===== src/rtl/mem_arbiter_if.sv =====
// Bus bundle between the memory arbiter, its two requesters (CPU, host) and the memory.
// Handshake: a requester raises req with wr/addr/wdata stable and holds them until it sees a one-cycle ack.
interface mem_arbiter_if #(
    parameter int AW = 5,
    parameter int DW = 8
);
    logic          cpu_req;
    logic          cpu_wr;
    logic [AW-1:0] cpu_addr;
    logic [DW-1:0] cpu_wdata;
    logic          cpu_ack;
    logic [DW-1:0] cpu_rdata;

    logic          hst_req;
    logic          hst_wr;
    logic [AW-1:0] hst_addr;
    logic [DW-1:0] hst_wdata;
    logic          hst_ack;
    logic [DW-1:0] hst_rdata;

    logic          mem_en;
    logic          mem_wr;
    logic [AW-1:0] mem_addr;
    logic [DW-1:0] mem_wdata;
    logic [DW-1:0] mem_rdata;

    logic          last_gnt;
    logic          busy;

    modport slave (
        input  cpu_req, cpu_wr, cpu_addr, cpu_wdata,
        output cpu_ack, cpu_rdata,
        input  hst_req, hst_wr, hst_addr, hst_wdata,
        output hst_ack, hst_rdata,
        output mem_en, mem_wr, mem_addr, mem_wdata,
        input  mem_rdata,
        output last_gnt, busy
    );

    modport master (
        output cpu_req, cpu_wr, cpu_addr, cpu_wdata,
        input  cpu_ack, cpu_rdata,
        output hst_req, hst_wr, hst_addr, hst_wdata,
        input  hst_ack, hst_rdata,
        input  mem_en, mem_wr, mem_addr, mem_wdata,
        output mem_rdata,
        input  last_gnt, busy
    );
endinterface


===== src/rtl/mem_arbiter.sv =====
// Round-robin arbiter sharing one memory between the CPU (port 0) and host (port 1).
// One transaction at a time: IDLE -> ACCESS (MEM_LAT cycles) -> RESP (ack) -> IDLE.
module mem_arbiter #(
    parameter int AW      = 5,
    parameter int DW      = 8,
    parameter int MEM_LAT = 1
) (
    input  logic         clk,
    input  logic         rst,
    mem_arbiter_if.slave bus,
    output logic [1:0]   state_dbg
);

    generate
        if (MEM_LAT < 1 || MEM_LAT > 4) begin : g_bad_lat
            $error("mem_arbiter: MEM_LAT must be in 1..4");
        end
    endgenerate

    typedef enum logic [1:0] {
        IDLE   = 2'd0,
        ACCESS = 2'd1,
        RESP   = 2'd2
    } state_t;

    state_t        state_q;
    state_t        state_d;
    logic [2:0]    lat_cnt;
    logic          gnt_port;
    logic          gnt_wr;
    logic          last_gnt_q;
    logic [AW-1:0] addr_q;
    logic [DW-1:0] wdata_q;
    logic [DW-1:0] cpu_rdata_q;
    logic [DW-1:0] hst_rdata_q;
    logic          grant;
    logic          grant_port;
    logic          lat_done;

    // Tie goes to the port that did not win last time.
    always_comb begin
        grant      = 1'b0;
        grant_port = 1'b0;
        if (bus.cpu_req && bus.hst_req) begin
            grant      = 1'b1;
            grant_port = ~last_gnt_q;
        end else if (bus.cpu_req) begin
            grant      = 1'b1;
            grant_port = 1'b0;
        end else if (bus.hst_req) begin
            grant      = 1'b1;
            grant_port = 1'b1;
        end
    end

    assign lat_done = (lat_cnt == 3'(MEM_LAT));

    always_ff @(posedge clk or negedge rst) begin
        if (!rst) begin
            state_q <= IDLE;
        end else begin
            state_q <= state_d;
        end
    end

    always_comb begin
        state_d = state_q;
        case (state_q)
            IDLE:    if (grant) state_d = ACCESS;
            ACCESS:  if (lat_done) state_d = RESP;
            RESP:    state_d = IDLE;
            default: state_d = IDLE;
        endcase
    end

    always_ff @(posedge clk or negedge rst) begin
        if (!rst) begin
            lat_cnt     <= 3'd0;
            gnt_port    <= 1'b0;
            gnt_wr      <= 1'b0;
            last_gnt_q  <= 1'b1;
            addr_q      <= '0;
            wdata_q     <= '0;
            cpu_rdata_q <= '0;
            hst_rdata_q <= '0;
        end else begin
            case (state_q)
                IDLE: begin
                    if (grant) begin
                        gnt_port   <= grant_port;
                        last_gnt_q <= grant_port;
                        gnt_wr     <= grant_port ? bus.hst_wr    : bus.cpu_wr;
                        addr_q     <= grant_port ? bus.hst_addr  : bus.cpu_addr;
                        wdata_q    <= grant_port ? bus.hst_wdata : bus.cpu_wdata;
                        lat_cnt    <= 3'd1;
                    end
                end
                ACCESS: begin
                    if (lat_done) begin
                        lat_cnt <= 3'd0;
                        // Read data lands in the port's rdata register on RESP entry.
                        if (!gnt_wr) begin
                            if (gnt_port) hst_rdata_q <= bus.mem_rdata;
                            else          cpu_rdata_q <= bus.mem_rdata;
                        end
                    end else begin
                        lat_cnt <= lat_cnt + 3'd1;
                    end
                end
                default: ;
            endcase
        end
    end

    assign bus.mem_en    = (state_q == ACCESS) && (lat_cnt == 3'd1);
    assign bus.mem_wr    = (state_q == ACCESS) && gnt_wr;
    assign bus.mem_addr  = addr_q;
    assign bus.mem_wdata = wdata_q;
    assign bus.cpu_ack   = (state_q == RESP) && !gnt_port;
    assign bus.hst_ack   = (state_q == RESP) && gnt_port;
    assign bus.cpu_rdata = cpu_rdata_q;
    assign bus.hst_rdata = hst_rdata_q;
    assign bus.last_gnt  = last_gnt_q;
    assign bus.busy      = (state_q != IDLE);
    assign state_dbg     = state_q;

endmodule

===== src/flat_wrapper.sv =====
// flat-port wrapper written by rule: the top's interface ports become plain ports
module mem_arbiter_flat 
#(
    parameter int AW      = 5,
    parameter int DW      = 8,
    parameter int MEM_LAT = 1
)
  (clk, rst, state_dbg, bus_cpu_req, bus_cpu_wr, bus_cpu_addr, bus_cpu_wdata, bus_cpu_ack, bus_cpu_rdata, bus_hst_req, bus_hst_wr, bus_hst_addr, bus_hst_wdata, bus_hst_ack, bus_hst_rdata, bus_mem_en, bus_mem_wr, bus_mem_addr, bus_mem_wdata, bus_mem_rdata, bus_last_gnt, bus_busy);
  mem_arbiter_if #(.AW(AW), .DW(DW)) bus_i ();
  input  logic clk;
  input  logic rst;
  output logic [1:0] state_dbg;
  input wire logic [$bits(bus_i.cpu_req)-1:0] bus_cpu_req;
  input wire logic [$bits(bus_i.cpu_wr)-1:0] bus_cpu_wr;
  input wire logic [$bits(bus_i.cpu_addr)-1:0] bus_cpu_addr;
  input wire logic [$bits(bus_i.cpu_wdata)-1:0] bus_cpu_wdata;
  output wire logic [$bits(bus_i.cpu_ack)-1:0] bus_cpu_ack;
  output wire logic [$bits(bus_i.cpu_rdata)-1:0] bus_cpu_rdata;
  input wire logic [$bits(bus_i.hst_req)-1:0] bus_hst_req;
  input wire logic [$bits(bus_i.hst_wr)-1:0] bus_hst_wr;
  input wire logic [$bits(bus_i.hst_addr)-1:0] bus_hst_addr;
  input wire logic [$bits(bus_i.hst_wdata)-1:0] bus_hst_wdata;
  output wire logic [$bits(bus_i.hst_ack)-1:0] bus_hst_ack;
  output wire logic [$bits(bus_i.hst_rdata)-1:0] bus_hst_rdata;
  output wire logic [$bits(bus_i.mem_en)-1:0] bus_mem_en;
  output wire logic [$bits(bus_i.mem_wr)-1:0] bus_mem_wr;
  output wire logic [$bits(bus_i.mem_addr)-1:0] bus_mem_addr;
  output wire logic [$bits(bus_i.mem_wdata)-1:0] bus_mem_wdata;
  input wire logic [$bits(bus_i.mem_rdata)-1:0] bus_mem_rdata;
  output wire logic [$bits(bus_i.last_gnt)-1:0] bus_last_gnt;
  output wire logic [$bits(bus_i.busy)-1:0] bus_busy;
  assign bus_i.cpu_req = bus_cpu_req;
  assign bus_i.cpu_wr = bus_cpu_wr;
  assign bus_i.cpu_addr = bus_cpu_addr;
  assign bus_i.cpu_wdata = bus_cpu_wdata;
  assign bus_cpu_ack = bus_i.cpu_ack;
  assign bus_cpu_rdata = bus_i.cpu_rdata;
  assign bus_i.hst_req = bus_hst_req;
  assign bus_i.hst_wr = bus_hst_wr;
  assign bus_i.hst_addr = bus_hst_addr;
  assign bus_i.hst_wdata = bus_hst_wdata;
  assign bus_hst_ack = bus_i.hst_ack;
  assign bus_hst_rdata = bus_i.hst_rdata;
  assign bus_mem_en = bus_i.mem_en;
  assign bus_mem_wr = bus_i.mem_wr;
  assign bus_mem_addr = bus_i.mem_addr;
  assign bus_mem_wdata = bus_i.mem_wdata;
  assign bus_i.mem_rdata = bus_mem_rdata;
  assign bus_last_gnt = bus_i.last_gnt;
  assign bus_busy = bus_i.busy;
  mem_arbiter #(.AW(AW), .DW(DW), .MEM_LAT(MEM_LAT)) u_core (.clk(clk), .rst(rst), .bus(bus_i), .state_dbg(state_dbg));
endmodule

===== config.mk =====
export PLATFORM = ihp-sg13g2
export DESIGN_NAME = mem_arbiter_flat
export DESIGN_NICKNAME = d
export VERILOG_FILES = /design/src/rtl/mem_arbiter_if.sv /design/src/rtl/mem_arbiter.sv /design/src/flat_wrapper.sv
export SDC_FILE = /design/constraint.sdc
export NUM_CORES = 1
export LEC_CHECK = 0
export BUFFER_PORTS_ARGS = -buffer_cell sg13g2_buf_4
export CAP_MARGIN = 5
export CORE_AREA = 17 17 96 99
export CTS_BUF_LIST = sg13g2_buf_4 sg13g2_buf_8 sg13g2_buf_16
export CTS_CLUSTER_SIZE = 7
export DETAILED_ROUTE_END_ITERATION = 6
export DIE_AREA = 0 0 113 116
export HOLD_SLACK_MARGIN = 0.15
export PLACE_DENSITY = 0.95
export RECOVER_POWER = 25
export SYNTH_ARGS = -nofsm -noshare
export SYNTH_HDL_FRONTEND = slang
export SYNTH_SLANG_ARGS = --single-unit

===== constraint.sdc =====
create_clock -name clk -period 1.81 [get_ports clk]
set_input_delay 0.2715 -clock clk [delete_from_list [all_inputs] [get_ports clk]]
set_output_delay 0.2715 -clock clk [all_outputs]
set_load 0.02 [all_outputs]

# --- Yosys cells after proc, flatten, opt, wreduce, memory -nomap -nowiden ---
# Index checks and enable logic that the tools add are counted.
word_totals:
  ff_bits: 37
  output_inout_bits: 37
  elab_cells: 46
op_classes:
  add_sub_neg: 1
  eq_ne: 5
  n_mux: 14
  bitwise_logic: 3
  reduce_logical: 14
op_table:
  columns: ["op", "count"]
  rows:
  - ["8-bit two-way mux", 1]
  - ["4-bit AND reduction", 2]
  - ["1-bit two-way mux", 6]
  - ["3-bit two-way mux", 2]
  - ["3-bit one-hot mux with 2 select lines", 1]
  - ["2-bit AND reduction", 3]
  - ["1-bit logical AND", 5]
  - ["5-bit two-way mux", 1]
  - ["2-bit two-way mux", 2]
  - ["2-bit by 1-bit != test with 1-bit output, second input constant", 2]
  - ["2-bit one-hot mux with 2 select lines", 1]
  - ["2-bit nonzero test", 2]
  - ["3-bit by 1-bit adder with 3-bit output, second input constant", 1]
  - ["3-bit by 1-bit == test with 1-bit output, second input constant", 1]
  - ["1-bit inverter", 3]
  - ["2-bit by 1-bit == test with 1-bit output, second input constant", 1]
  - ["2-bit == test, second input constant", 1]
  - ["2-bit logical NOT", 1]
  - ["1-bit logical NOT", 1]

# --- Longest topological paths before layout ---
# Gate-level depths: netlist (run 1).
logic_depth:
  ltp_word: 5
  ltp_mapped: 6
  depth_no_buf: 4

# --- Least setup slack after synthesis (run 1) ---
# No wires, ideal clock.
synth_path:
  path_kind: "register to register"
  startpoint: "register u_core.state_q[1] (netlist: u_core.state_dbg[1])"
  endpoint: "register u_core.cpu_rdata_q[0] (netlist: u_core.bus.cpu_rdata[0])"
  setup_time_ns: 0.122
  t_arrival_ns: 1.065
  required_time_ns: 1.688
  setup_slack_ns: 0.623
  path_stages_with_launch: 5
  path_buffers: 1
  period_less_slack_ns: 1.187
  path_cell_list: "dfrbpq_1 buf_8 nand2b_2 nor4_2 mux2_1"
synth_between:
  elab_chain_cells: 2
synth_rtl:
  columns: ["item", "line_no", "rtl"]
  rows:
  - ["start, declared", "mem_arbiter.sv:26", "state_t state_q;"]
  - ["start signal, assigned", "mem_arbiter.sv:62", "state_q <= state_d;"]
  - ["2-bit by 1-bit == test with 1-bit output", "mem_arbiter.sv:87", "case (state_q)"]
  - ["4-bit AND reduction (no source line)", null, null]
  - ["end signal, assigned", "mem_arbiter.sv:104", "else cpu_rdata_q <= bus.mem_rdata;"]
  - ["end, declared", "mem_arbiter.sv:34", "logic [DW-1:0] cpu_rdata_q;"]
# Every way passes these cells.
# A chain may end at the register's enable or synchronous reset.

# --- Worst setup path in the final report (run 1) ---
layout_path:
  startpoint: "register u_core.state_q[0] (netlist: u_core.state_dbg[0])"
  endpoint: "output bus_busy"
layout_between:
  elab_chain_cells: 1
layout_rtl:
  columns: ["item", "line_no", "rtl"]
  rows:
  - ["2-bit nonzero test", "mem_arbiter.sv:124", "assign bus.busy = (state_q != IDLE);"]
  - ["end, declared", "flat_wrapper.sv:31", "output wire logic [$bits(bus_i.busy)-1:0] bus_busy;"]
# Every way passes these cells.

==> metrics, run 1 <==
status finished, final reports clean; sequential fraction of the synthesis area 57.1%; CTS Sinks 37; DR top layer Metal4; Chip Height between 100 and 150 microns; # H-tree levels 3; NumNets Final 302; initial antenna violation count 0; Placer Congestion between 0.5 and 0.6; P_int 2.54 mW; number of distinct library cells after synthesis 18; max_cap viols 0; number of diodes 0; fin crit period between 1000 and 1500 ps; CP startpoint u_core.state_dbg[0]; share of cells above drive strength 1 33.1%; cell row count 21; post-DP HPWL 6.31 mm; wire length on Metal2 3.91 mm; Top Ports just under 80; switching power 1.07 mW; CP Data Arrival Time 1060 ps; part of the power in combinational logic 39.3%; via count about 1600; Post-Syn Instances roughly 170; DRC 0; Max Slew Vio Count 0; Total Wirelength ~7.5 mm; HP Class input pin to flop; input/output buffers 76; Layout area overhead 40.7%; Hold Path Origin bus_cpu_wdata[0]; leakage power 149 nW; final critical-path share of the clock period 73.8%; Setup-failing EPs final 0; vias per inst 6.27; max-fanout violation count 0; number of synthesized register bits 37; Root Buffer buf_4; total track usage under 10%; CTS tree done; Slew headroom 79.3%; total gr overflow 0; Num CTS Buffers 9; RSZ-0062 raised after global routing false; Reg-to-Reg Start u_core.lat_cnt[0]; switch share 29.6%; Worst-Skew Late Latency 220 ps; final setup TNS 0 ps; post_cts resized 0; synthesized net count roughly 200; Metal4 Wirelength 239 microns; DIE AREA approximately 0.013 sq mm; fmax roughly 0.75 GHz; Critical Path RT between 1500 and 2000 ps; pin count of the biggest net entering global routing 9; Peak VDD IR 4900 uV; clock transition at the registers of the reported paths 40 ps; wire length on Metal3 3.39 mm; WS Path Type flop to primary output; post-synth top area cell dfrbpq_1; 1st-pass router iterations 4; first-pass GRT wire length 11.7 mm; Final ANT Viol Nets 0; Critical Path Sink Type primary output; synthesized area roughly 0.0032 sq mm; Tapcell Cnt 0; Placed Area 0.00433 sq mm; top cell type's share of synthesized area about 57%; Least-Margin Pin Slew ~520 ps; chip width 113 microns; ranking of synthesized cells by area dfrbpq_1, mux2_1, nand4_1; Syn. warnings 1; Worst Clk Skew 5.59 ps; Critical Path End bus_busy; r2r setup slk 540 ps; wire per inst 28.7 microns; Worst Path Max Fanout 8; Cell Pwr Density ~810 mW/mm^2; Post-CTS Setup Inserts 0; Core Region 0.00625 sq mm; critical path startpoint category flop; Initial Util 50.8%; CTS max path bufs 2; DR iter-0 viols between 100 and 150; finished layout cell area 0.00447 sq mm; clock share of power between 10% and 20%; r2r worst-path depth 3; endpoints failing hold 0; Hold-fix buffers, CTS 0; Seq pwr share 50.5%; reg2reg end u_core.bus.hst_rdata[7]; vias in the first global route 1687; synthesized area per cell 19.1 sq um
registers in the layout, summed over array words and instances, names as in the netlist:
register,count
u_core.bus.last_gnt,1
u_core.gnt_port,1
u_core.bus.cpu_rdata,8
u_core.state_dbg,2
u_core.bus.mem_addr,5
u_core.lat_cnt,3
u_core.bus.hst_rdata,8
u_core.gnt_wr,1
u_core.bus.mem_wdata,8
per-layer routing:
layer	vias to the layer above	global-route usage, %
Metal1	832	-
Metal2	759	20.4
Metal3	57	12.6
Metal4	0	0
Metal5	-	0
critical path, stage by stage (launching register included):
cell and delay [ps]:
dfrbpq_1 250, nor2_1 100, inv_1 120, buf_1 210, buf_4 170
synthesized netlist by cell type:
cell type	n
or2_1	3
nand2_1	5
nand2b_1	3
o21ai_1	21
nor2b_1	3
a21oi_1	1
buf_8	1
dfrbpq_1	37
nand4_1	28
inv_1	6
mux2_1	17
nand2b_2	1
and3_1	1
nor3_1	5
nor2_1	4
buf_1	12
nor4_2	2
nand3_1	16
layout make-up:
type,instances,area [sq um]
Clock buffer,9,131
Timing Repair Buffer,98,1260
Fill cell,279,1780
Multi-Input combinational cell,110,1220
Inverter,6,32.7
Sequential cell,37,1810
Clock inverter,3,16.3
how the worst min path moves through the flow:
| stage | end | cells past startpoint |
|---|---|---|
| 2_1_floorplan | u_core.bus.last_gnt | 2 |
| 3_3_place_gp | u_core.bus.last_gnt | 2 |
| 3_5_place_dp | u_core.bus.hst_rdata[2] | 1 |
| 4_1_cts | u_core.bus.mem_wdata[0] | 3 |
| 5_1_grt | u_core.bus.mem_wdata[0] | 3 |
| 6_report | u_core.bus.mem_wdata[0] | 3 |
cell usage in the layout, fill, tap and decap left out, types with 4 or more instances in the layout:
cell | synthesis | routed
buf_1 | 12 | 23
buf_4 | 0 | 84
dfrbpq_1 | 37 | 37
inv_1 | 6 | 9
mux2_1 | 17 | 17
nand2_1 | 5 | 5
nand3_1 | 16 | 16
nand4_1 | 28 | 28
nor2_1 | 4 | 4
nor3_1 | 5 | 5
o21ai_1 | 21 | 21
cell families after synthesis:
group	count (synthesis)	share of synthesized area, %
simple gates	71	22.4
buf+inv	19	4.51
mux	17	9.71
compound gates	22	6.28
flops	37	57.1
power by group through the flow:
stage | sequential (mW) | combinational (mW) | clock, mW
3_5_place_dp | 1.84 | 1.43 | 0
5_1_grt | 1.86 | 1.53 | 0.413
3_3_place_gp | 1.83 | 1.38 | 0
2_1_floorplan | 1.97 | 0.600 | 0
4_1_cts | 1.83 | 1.44 | 0.379
6_report | 1.82 | 1.42 | 0.371
through the flow:
step                      instances  power, mW  hold slack [ps]  util (%)  setup WS [ps]
after floorplan                 166       2.57              292         -            623
after global placement          251       3.21              306      69.3            608
after detailed placement        251       3.27              312      69.3            557
after CTS                       263       3.64              228      71.6            462
after global routing            263       3.80              219      71.5            371
final                           263       3.61              233      71.5            475
(Power assumes the default switching activity.)
==> inputs of run 2 (changes only) <==
--- a/config.mk
+++ b/config.mk
@@ -5,15 +5,16 @@
 export SDC_FILE = /design/constraint.sdc
 export NUM_CORES = 1
 export LEC_CHECK = 0
+export ABC_AREA = 1
 export BUFFER_PORTS_ARGS = -buffer_cell sg13g2_buf_4
 export CAP_MARGIN = 5
-export CORE_AREA = 17 17 96 99
+export CORE_AREA = 17 17 102 105
 export CTS_BUF_LIST = sg13g2_buf_4 sg13g2_buf_8 sg13g2_buf_16
 export CTS_CLUSTER_SIZE = 7
 export DETAILED_ROUTE_END_ITERATION = 6
-export DIE_AREA = 0 0 113 116
+export DIE_AREA = 0 0 119 122
 export HOLD_SLACK_MARGIN = 0.15
-export PLACE_DENSITY = 0.95
+export PLACE_DENSITY = 0.87
 export RECOVER_POWER = 25
 export SYNTH_ARGS = -nofsm -noshare
 export SYNTH_HDL_FRONTEND = slang
==> constraint.sdc (replaced) <==
create_clock -name clk -period 1.2 [get_ports clk]
set_input_delay 0.18 -clock clk [delete_from_list [all_inputs] [get_ports clk]]
set_output_delay 0.18 -clock clk [all_outputs]
set_load 0.02 [all_outputs]
==> run 2 against run 1 <==
  * Flip-flop and latch count is the same
  * Sequential share of layout area shrank 2.9 points
  * Combinational power grew 38%
  * Sequential power grew 51%
  * Synthesized area shrank 3.0%
  * Cell area rose by 7.8%
  * Final cell count up 23%
  * Worst setup slack worse by 370 ps
  * Non-clock buffer count grew 32
  * First-iteration DRC count fell by 9.8%
  * Power up 45%
  * Routed wire length rose by 10%
  * Critical path type unchanged
  * Critical endpoint is now bus_mem_en
==> metrics, run 2 <==
max-fanout violation count 0 (unchanged); number of distinct library cells after synthesis 20 (was 18); Max Slew Vio Count 0 (unchanged); Cell Pwr Density 1090 mW/mm^2 (was 809 mW/mm^2); endpoints failing hold 0 (unchanged); commonest non-fill, non-tap cell in the layout nand2_1 (was buf_4); ys flop type dfrbpq_1 (unchanged); Post-Syn Instances 191 (was 166); r2r setup slk 120 ps (was 540 ps); Total Wirelength 8.31 mm (was 7.54 mm); CTS tree done (unchanged); vias in the first global route 1837 (was 1687); Layout Utilization 68.6% (was 71.5%); WHS Path Cells 3 (unchanged); # H-tree levels 3 (unchanged); Least-Margin Pin Slew 214 ps (was 520 ps); total track usage 8.20% (was 8.06%); ranking of synthesized cells by area dfrbpq_1, nand2_1, nand3_1 (was dfrbpq_1, mux2_1, nand4_1); Slew headroom 91.5% (was 79.3%); RSZ-0062 raised after global routing false (unchanged); Placer Congestion 0.556 (was 0.562); Tapcell Cnt 0 (unchanged); DIE AREA 0.0145 sq mm (was 0.0131 sq mm); Top Ports 77 (unchanged); most frequent cell after synthesis nand2_1 (was dfrbpq_1); final critical-path share of the clock period 90.9%; Worst Clk Skew 3.05 ps (was 5.59 ps); number of synthesized register bits 37 (unchanged); NumNets Final 363 (was 302); via count 1799 (was 1648); WS Path Type flop to primary output (unchanged); Cells after DPL 279 (was 251); Critical Path RT 1020 ps (was 1540 ps); critical path startpoint category flop (unchanged); top cell type's share of synthesized area 58.8% (was 57.1%); Initial Util 43.9% (was 50.8%); sequential fraction of the synthesis area 58.8% (was 57.1%); post-synth top area cell dfrbpq_1 (unchanged); Critical Path Sink Type primary output (unchanged); Worst Path Max Fanout 6 (was 8); 1st-pass router iterations 4 (unchanged); HP Class input pin to flop (unchanged); top cells by instance count after synthesis nand2_1, dfrbpq_1, nand3_1, inv_1 (was dfrbpq_1, nand4_1, o21ai_1, mux2_1, nand3_1); P_int 3.61 mW (was 2.54 mW); Peak VDD IR 10000 uV (was 4900 uV); clock transition at the registers of the reported paths 40 ps (about the same); Setup-failing EPs final 0 (unchanged); leakage power 182 nW (was 149 nW); r2r worst-path depth 6 (was 3); number of diodes 0 (unchanged); initial antenna violation count 0 (unchanged); commonest non-fill, non-tap cells in the layout nand2_1, buf_4, dfrbpq_1 (was buf_4, dfrbpq_1, nand4_1); Chip Height 122 microns (was 116 microns); first-pass GRT wire length 12.7 mm (was 11.7 mm); wire per inst 25.6 microns (was 28.7 microns); Hold Path Sink u_core.bus.mem_wdata[7] (was u_core.bus.mem_wdata[0]); cell row count 22 (was 21); Seq pwr share 52.1% (was 50.5%); fmax 0.917 GHz; status finished, final reports clean (unchanged); switching power 1.64 mW (was 1.07 mW); DRC 0 (unchanged); DR iter-0 viols 110 (was 122); vias per inst 5.55 (was 6.27); clock share of power 10.7% (was 10.3%); Hold Path Origin bus_cpu_wdata[7] (was bus_cpu_wdata[0]); pin count of the biggest net entering global routing 9 (unchanged); Core Region 0.00703 sq mm (was 0.00625 sq mm); Syn. warnings 1 (unchanged); part of the power in combinational logic 37.2% (was 39.3%); post-DP HPWL 6.07 mm (was 6.31 mm); CTS max path bufs 2 (unchanged); Worst-Skew Late Latency 220 ps (about the same); Reg-to-Reg Start u_core.state_dbg[0] (was u_core.lat_cnt[0]); synthesized area per cell 16.1 sq um (was 19.1 sq um); final setup TNS 0 ps (unchanged); synthesized net count 231 (was 206); CP Data Arrival Time 910 ps (was 1060 ps); CTS Sinks 37 (unchanged); Num CTS Buffers 9 (unchanged); fin crit period 1090 ps; input/output buffers 76 (unchanged); max_cap viols 0 (unchanged); chip width 119 microns (was 113 microns); Root Buffer buf_4 (unchanged); synthesized area 0.00308 sq mm (was 0.00318 sq mm); switch share 31.2% (was 29.6%); total gr overflow 0 (unchanged); share of cells above drive strength 1 24.1% (was 33.1%); reg2reg end u_core.bus.mem_wdata[3] (was u_core.bus.hst_rdata[7]); Layout area overhead 56.3% (was 40.7%); non-filler instance count after layout 324 (was 263); Final ANT Viol Nets 0 (unchanged)
## run 2: metrics by stage
| step | hold WS, ps | area [sq um] | power (mW) | setup slack, ps |
|---|---|---|---|---|
| 6_report | 167 | 4820 | 5.26 | 109 |
| 5_1_grt | 157 | 4820 | 5.55 | 33.6 |
| 4_1_cts | 152 | 4910 | 5.42 | 93.6 |
| 3_5_place_dp | 287 | 4240 | 4.79 | 139 |
| 3_3_place_gp | 287 | 4240 | 4.72 | 172 |
| 2_1_floorplan | 277 | 3080 | 3.76 | 195 |
## run 2: area by class of cell
type	count	area (sq um)
Timing Repair Buffer	130	1680
Fill cell	322	2210
Sequential cell	37	1810
Clock inverter	3	16.3
Multi-Input combinational cell	134	1100
Clock buffer	9	131
Inverter	11	74.4
## run 2: logic make-up (layout without fill, tap and decap cells)
family                 Yosys count  after routing  share of synthesized area, %
AO/OA/AOI/OAI                   11             11                          3.47
XOR/XNOR                         1              1                         0.471
buffers and inverters           20            153                          5.65
flip-flops                      37             37                          58.8
AND/OR/NAND/NOR                122            122                          31.6
## run 2: worst max-delay path by stage
| stage | start | end | slack (ps) | cells past startpoint |
|---|---|---|---|---|
| final | u_core.state_dbg[0] | bus_mem_en | 110 | 5 |
| after detailed placement | u_core.state_dbg[0] | u_core.bus.mem_wdata[7] | 140 | 6 |
| after floorplan | u_core.state_dbg[0] | u_core.bus.cpu_rdata[0] | 190 | 7 |
| after CTS | u_core.state_dbg[0] | bus_mem_en | 90 | 5 |
| after global placement | u_core.state_dbg[0] | u_core.bus.mem_addr[0] | 170 | 6 |
| after global routing | u_core.state_dbg[0] | u_core.bus.mem_wdata[2] | 30 | 6 |
## run 2: critical path, stage by stage, from the launching register on
cell and delay (ps):
dfrbpq_1 250, inv_4 40, nor2_2 120, inv_4 60, nor2_1 80, buf_4 130
## run 2: repair_timing
item	CTS	global route
setup buffers	0	0
endpoints found under the setup margin	0	2
endpoints found under the hold margin	28	1
resized for setup	0	1
hold buffers	32	1
## run 2: power by group through the flow
stage	combinational, mW	sequential, mW	clock, mW
final	1.96	2.74	0.560
after global placement	1.96	2.76	0
after floorplan	0.789	2.97	0
after CTS	2.10	2.76	0.574
after global routing	2.15	2.79	0.620
after detailed placement	2.02	2.77	0
## run 2: per-layer routing
layer / share of wire (%) / up-vias / wire length, microns / track usage, %
Metal5: 0 / - / 0 / 0
Metal4: 3.4 / 0 / 279 / 0.101
Metal3: 45 / 54 / 3700 / 12.3
Metal2: 52 / 829 / 4330 / 21.8
Metal1: - / 916 / - / -
==> inputs of run 3 (changes only) <==
--- a/config.mk
+++ b/config.mk
@@ -14,6 +14,7 @@
 export DETAILED_ROUTE_END_ITERATION = 6
 export DIE_AREA = 0 0 119 122
 export HOLD_SLACK_MARGIN = 0.15
+export MAX_ROUTING_LAYER = Metal4
 export PLACE_DENSITY = 0.87
 export RECOVER_POWER = 25
 export SYNTH_ARGS = -nofsm -noshare
==> run 3 against run 2 <==
  * Non-clock buffer count did not move
  * Clock power hardly changed
  * Critical path depth did not move
  * Die area unchanged
  * Routed wire length shrank 0.20%
  * Combinational power is essentially flat
  * Flip-flop and latch count is the same
  * Critical path type unchanged
==> metrics, run 3 (synthesis gave the netlist of run 2 again) <==
status finished, final reports clean (unchanged); CP Cell Sequence inv_4 > nor2_2 > inv_4 > nor2_1 > buf_4 (unchanged); Total Wirelength 8.29 mm (was 8.31 mm); Final WS setup 108 ps (was 109 ps); share of cells above drive strength 1 24.1% (unchanged); DRC 0 (unchanged); Max Slew Vio Count 0 (unchanged); Initial Util 43.9% (unchanged); CP Buf/Inv Count 3 (unchanged); Final ANT Viol Nets 0 (unchanged); Metal4 Wirelength 191 microns (was 279 microns); NumNets Final 363 (unchanged); via count 1771 (was 1799); Cells after DPL 279 (unchanged); DP Worst Slack 139 ps (unchanged); post-DP HPWL 6.07 mm (unchanged); DIE AREA 0.0145 sq mm (unchanged); finished layout cell area 0.00482 sq mm (unchanged); max_cap viols 0 (unchanged); total track usage 11.5% (was 8.20%); fin crit period 1090 ps (about the same); RSZ-0062 raised after global routing false (unchanged); # fillers 322 (unchanged); non-filler instance count after layout 324 (unchanged); commonest non-fill, non-tap cell in the layout nand2_1 (unchanged); WS Path Type flop to primary output (unchanged); Layout area overhead 56.3% (unchanged); Layout Utilization 68.6% (unchanged); wire length on Metal2 4.41 mm (was 4.33 mm); HP Class input pin to flop (unchanged); total gr overflow 0 (unchanged); vias in the first global route 1845 (was 1837); pin count of the biggest net entering global routing 9 (unchanged); Worst Path Max Fanout 6 (unchanged); CTS tree done (unchanged); Worst Clk Skew 3.32 ps (was 3.05 ps); first-pass GRT wire length 12.8 mm (was 12.7 mm); Peak VDD IR 10000 uV (about the same); Top Ports 77 (unchanged); # H-tree levels 3 (unchanged); vias per inst 5.47 (was 5.55); leakage power 182 nW (unchanged); Placer Congestion 0.696 (was 0.556); critical path startpoint category flop (unchanged); max-fanout violation count 0 (unchanged); Placed Area 0.00424 sq mm (unchanged); endpoints failing hold 0 (unchanged); Power Total 5.26 mW (about the same); initial antenna violation count 0 (unchanged); wire per inst 25.6 microns (about the same); CTS max path bufs 2 (unchanged); DR iter-0 viols 119 (was 110); hold slack 163 ps (was 167 ps); cell row count 22 (unchanged); fmax 0.916 GHz (was 0.917 GHz); chip width 119 microns (unchanged); Slew headroom 92.1% (was 91.5%); clock transition at the registers of the reported paths 40 ps (about the same); 1st-pass router iterations 4 (unchanged); Root Buffer buf_4 (unchanged); CP top delay family flip-flops (unchanged); Worst-Skew Late Latency 230 ps (was 220 ps); Cell Pwr Density 1090 mW/mm^2 (about the same); Core Region 0.00703 sq mm (unchanged); commonest non-fill, non-tap cells in the layout nand2_1, buf_4, dfrbpq_1 (unchanged); Setup-failing EPs final 0 (unchanged); Critical Path RT 1020 ps (about the same); Tapcell Cnt 0 (unchanged); final critical-path share of the clock period 91.0% (was 90.9%); Num CTS Buffers 9 (unchanged); number of diodes 0 (unchanged); Chip Height 122 microns (unchanged); slowest CP cell dfrbpq_1 (unchanged); Critical Path Sink Type primary output (unchanged); biggest cell delay along the critical path 250 ps (about the same); CTS Sinks 37 (unchanged); input/output buffers 76 (unchanged); most used cell along the critical path inv_4 (unchanged); wire length on Metal3 3.69 mm (was 3.70 mm); final setup TNS 0 ps (unchanged); CP Data Arrival Time 910 ps (about the same); Least-Margin Pin Slew 199 ps (was 214 ps)
## run 3: cell counts in the layout (fill, tap and decap cells not counted)
No cell type changed its count.
## run 3: final timing paths
| check | start | end | slack, ps | cells past startpoint |
|---|---|---|---|---|
| worst max-delay path | u_core.state_dbg[0] | bus_mem_en | 110 | 5 |
| worst min-delay path | bus_cpu_wdata[7] | u_core.bus.mem_wdata[7] | 160 | 3 |
| worst max register to register | u_core.state_dbg[0] | u_core.bus.mem_wdata[7] | 130 | 6 |
| worst min register to register | u_core.bus.hst_rdata[3] | u_core.bus.hst_rdata[3] | 290 | 2 |
| max in group asynchronous | rst | u_core.lat_cnt[1] | 260 | 4 |
| min in group asynchronous | rst | u_core.gnt_wr | 630 | 2 |
## run 3: area by class of cell
| type | count | area, sq um | area share [%] |
|---|---|---|---|
| clock inverter | 3 | 16.3 | 0.339 |
| sequential | 37 | 1810 | 37.6 |
| timing repair buffer | 130 | 1680 | 34.9 |
| clock buffer | 9 | 131 | 2.71 |
| inverter | 11 | 74.4 | 1.54 |
| multi-input combinational | 134 | 1100 | 22.9 |
## run 3: power by group
| part | switching [mW] | internal [mW] |
|---|---|---|
| Sequential | 0.251 | 2.49 |
| Combinational | 1.12 | 0.839 |
| Clock | 0.279 | 0.282 |
| Total | 1.65 | 3.61 |
## run 3: worst reg2reg max path, stage delays in order (launching register included)
cell and delay (ps):
dfrbpq_1 230, nor2_1 140, o21ai_1 110, buf_1 170, buf_1 160, nand2_1 60
nand3_1 80
## run 3: timing repair
item / in CTS / in global routing
endpoints found under the setup margin: 0 / 2
endpoints found under the hold margin: 28 / 1
resized for setup: 0 / 1
setup buffers: 0 / 0
hold buffers: 32 / 1
## run 3: per-layer routing
| metal | global-route usage (%) | vias to the layer above | part of all wire [%] |
|---|---|---|---|
| Metal1 | - | 913 | - |
| Metal2 | 21.9 | 817 | 53 |
| Metal3 | 12.3 | 41 | 44 |
| Metal4 | 0.101 | 0 | 2.3 |
| Metal5 | - | - | 0 |
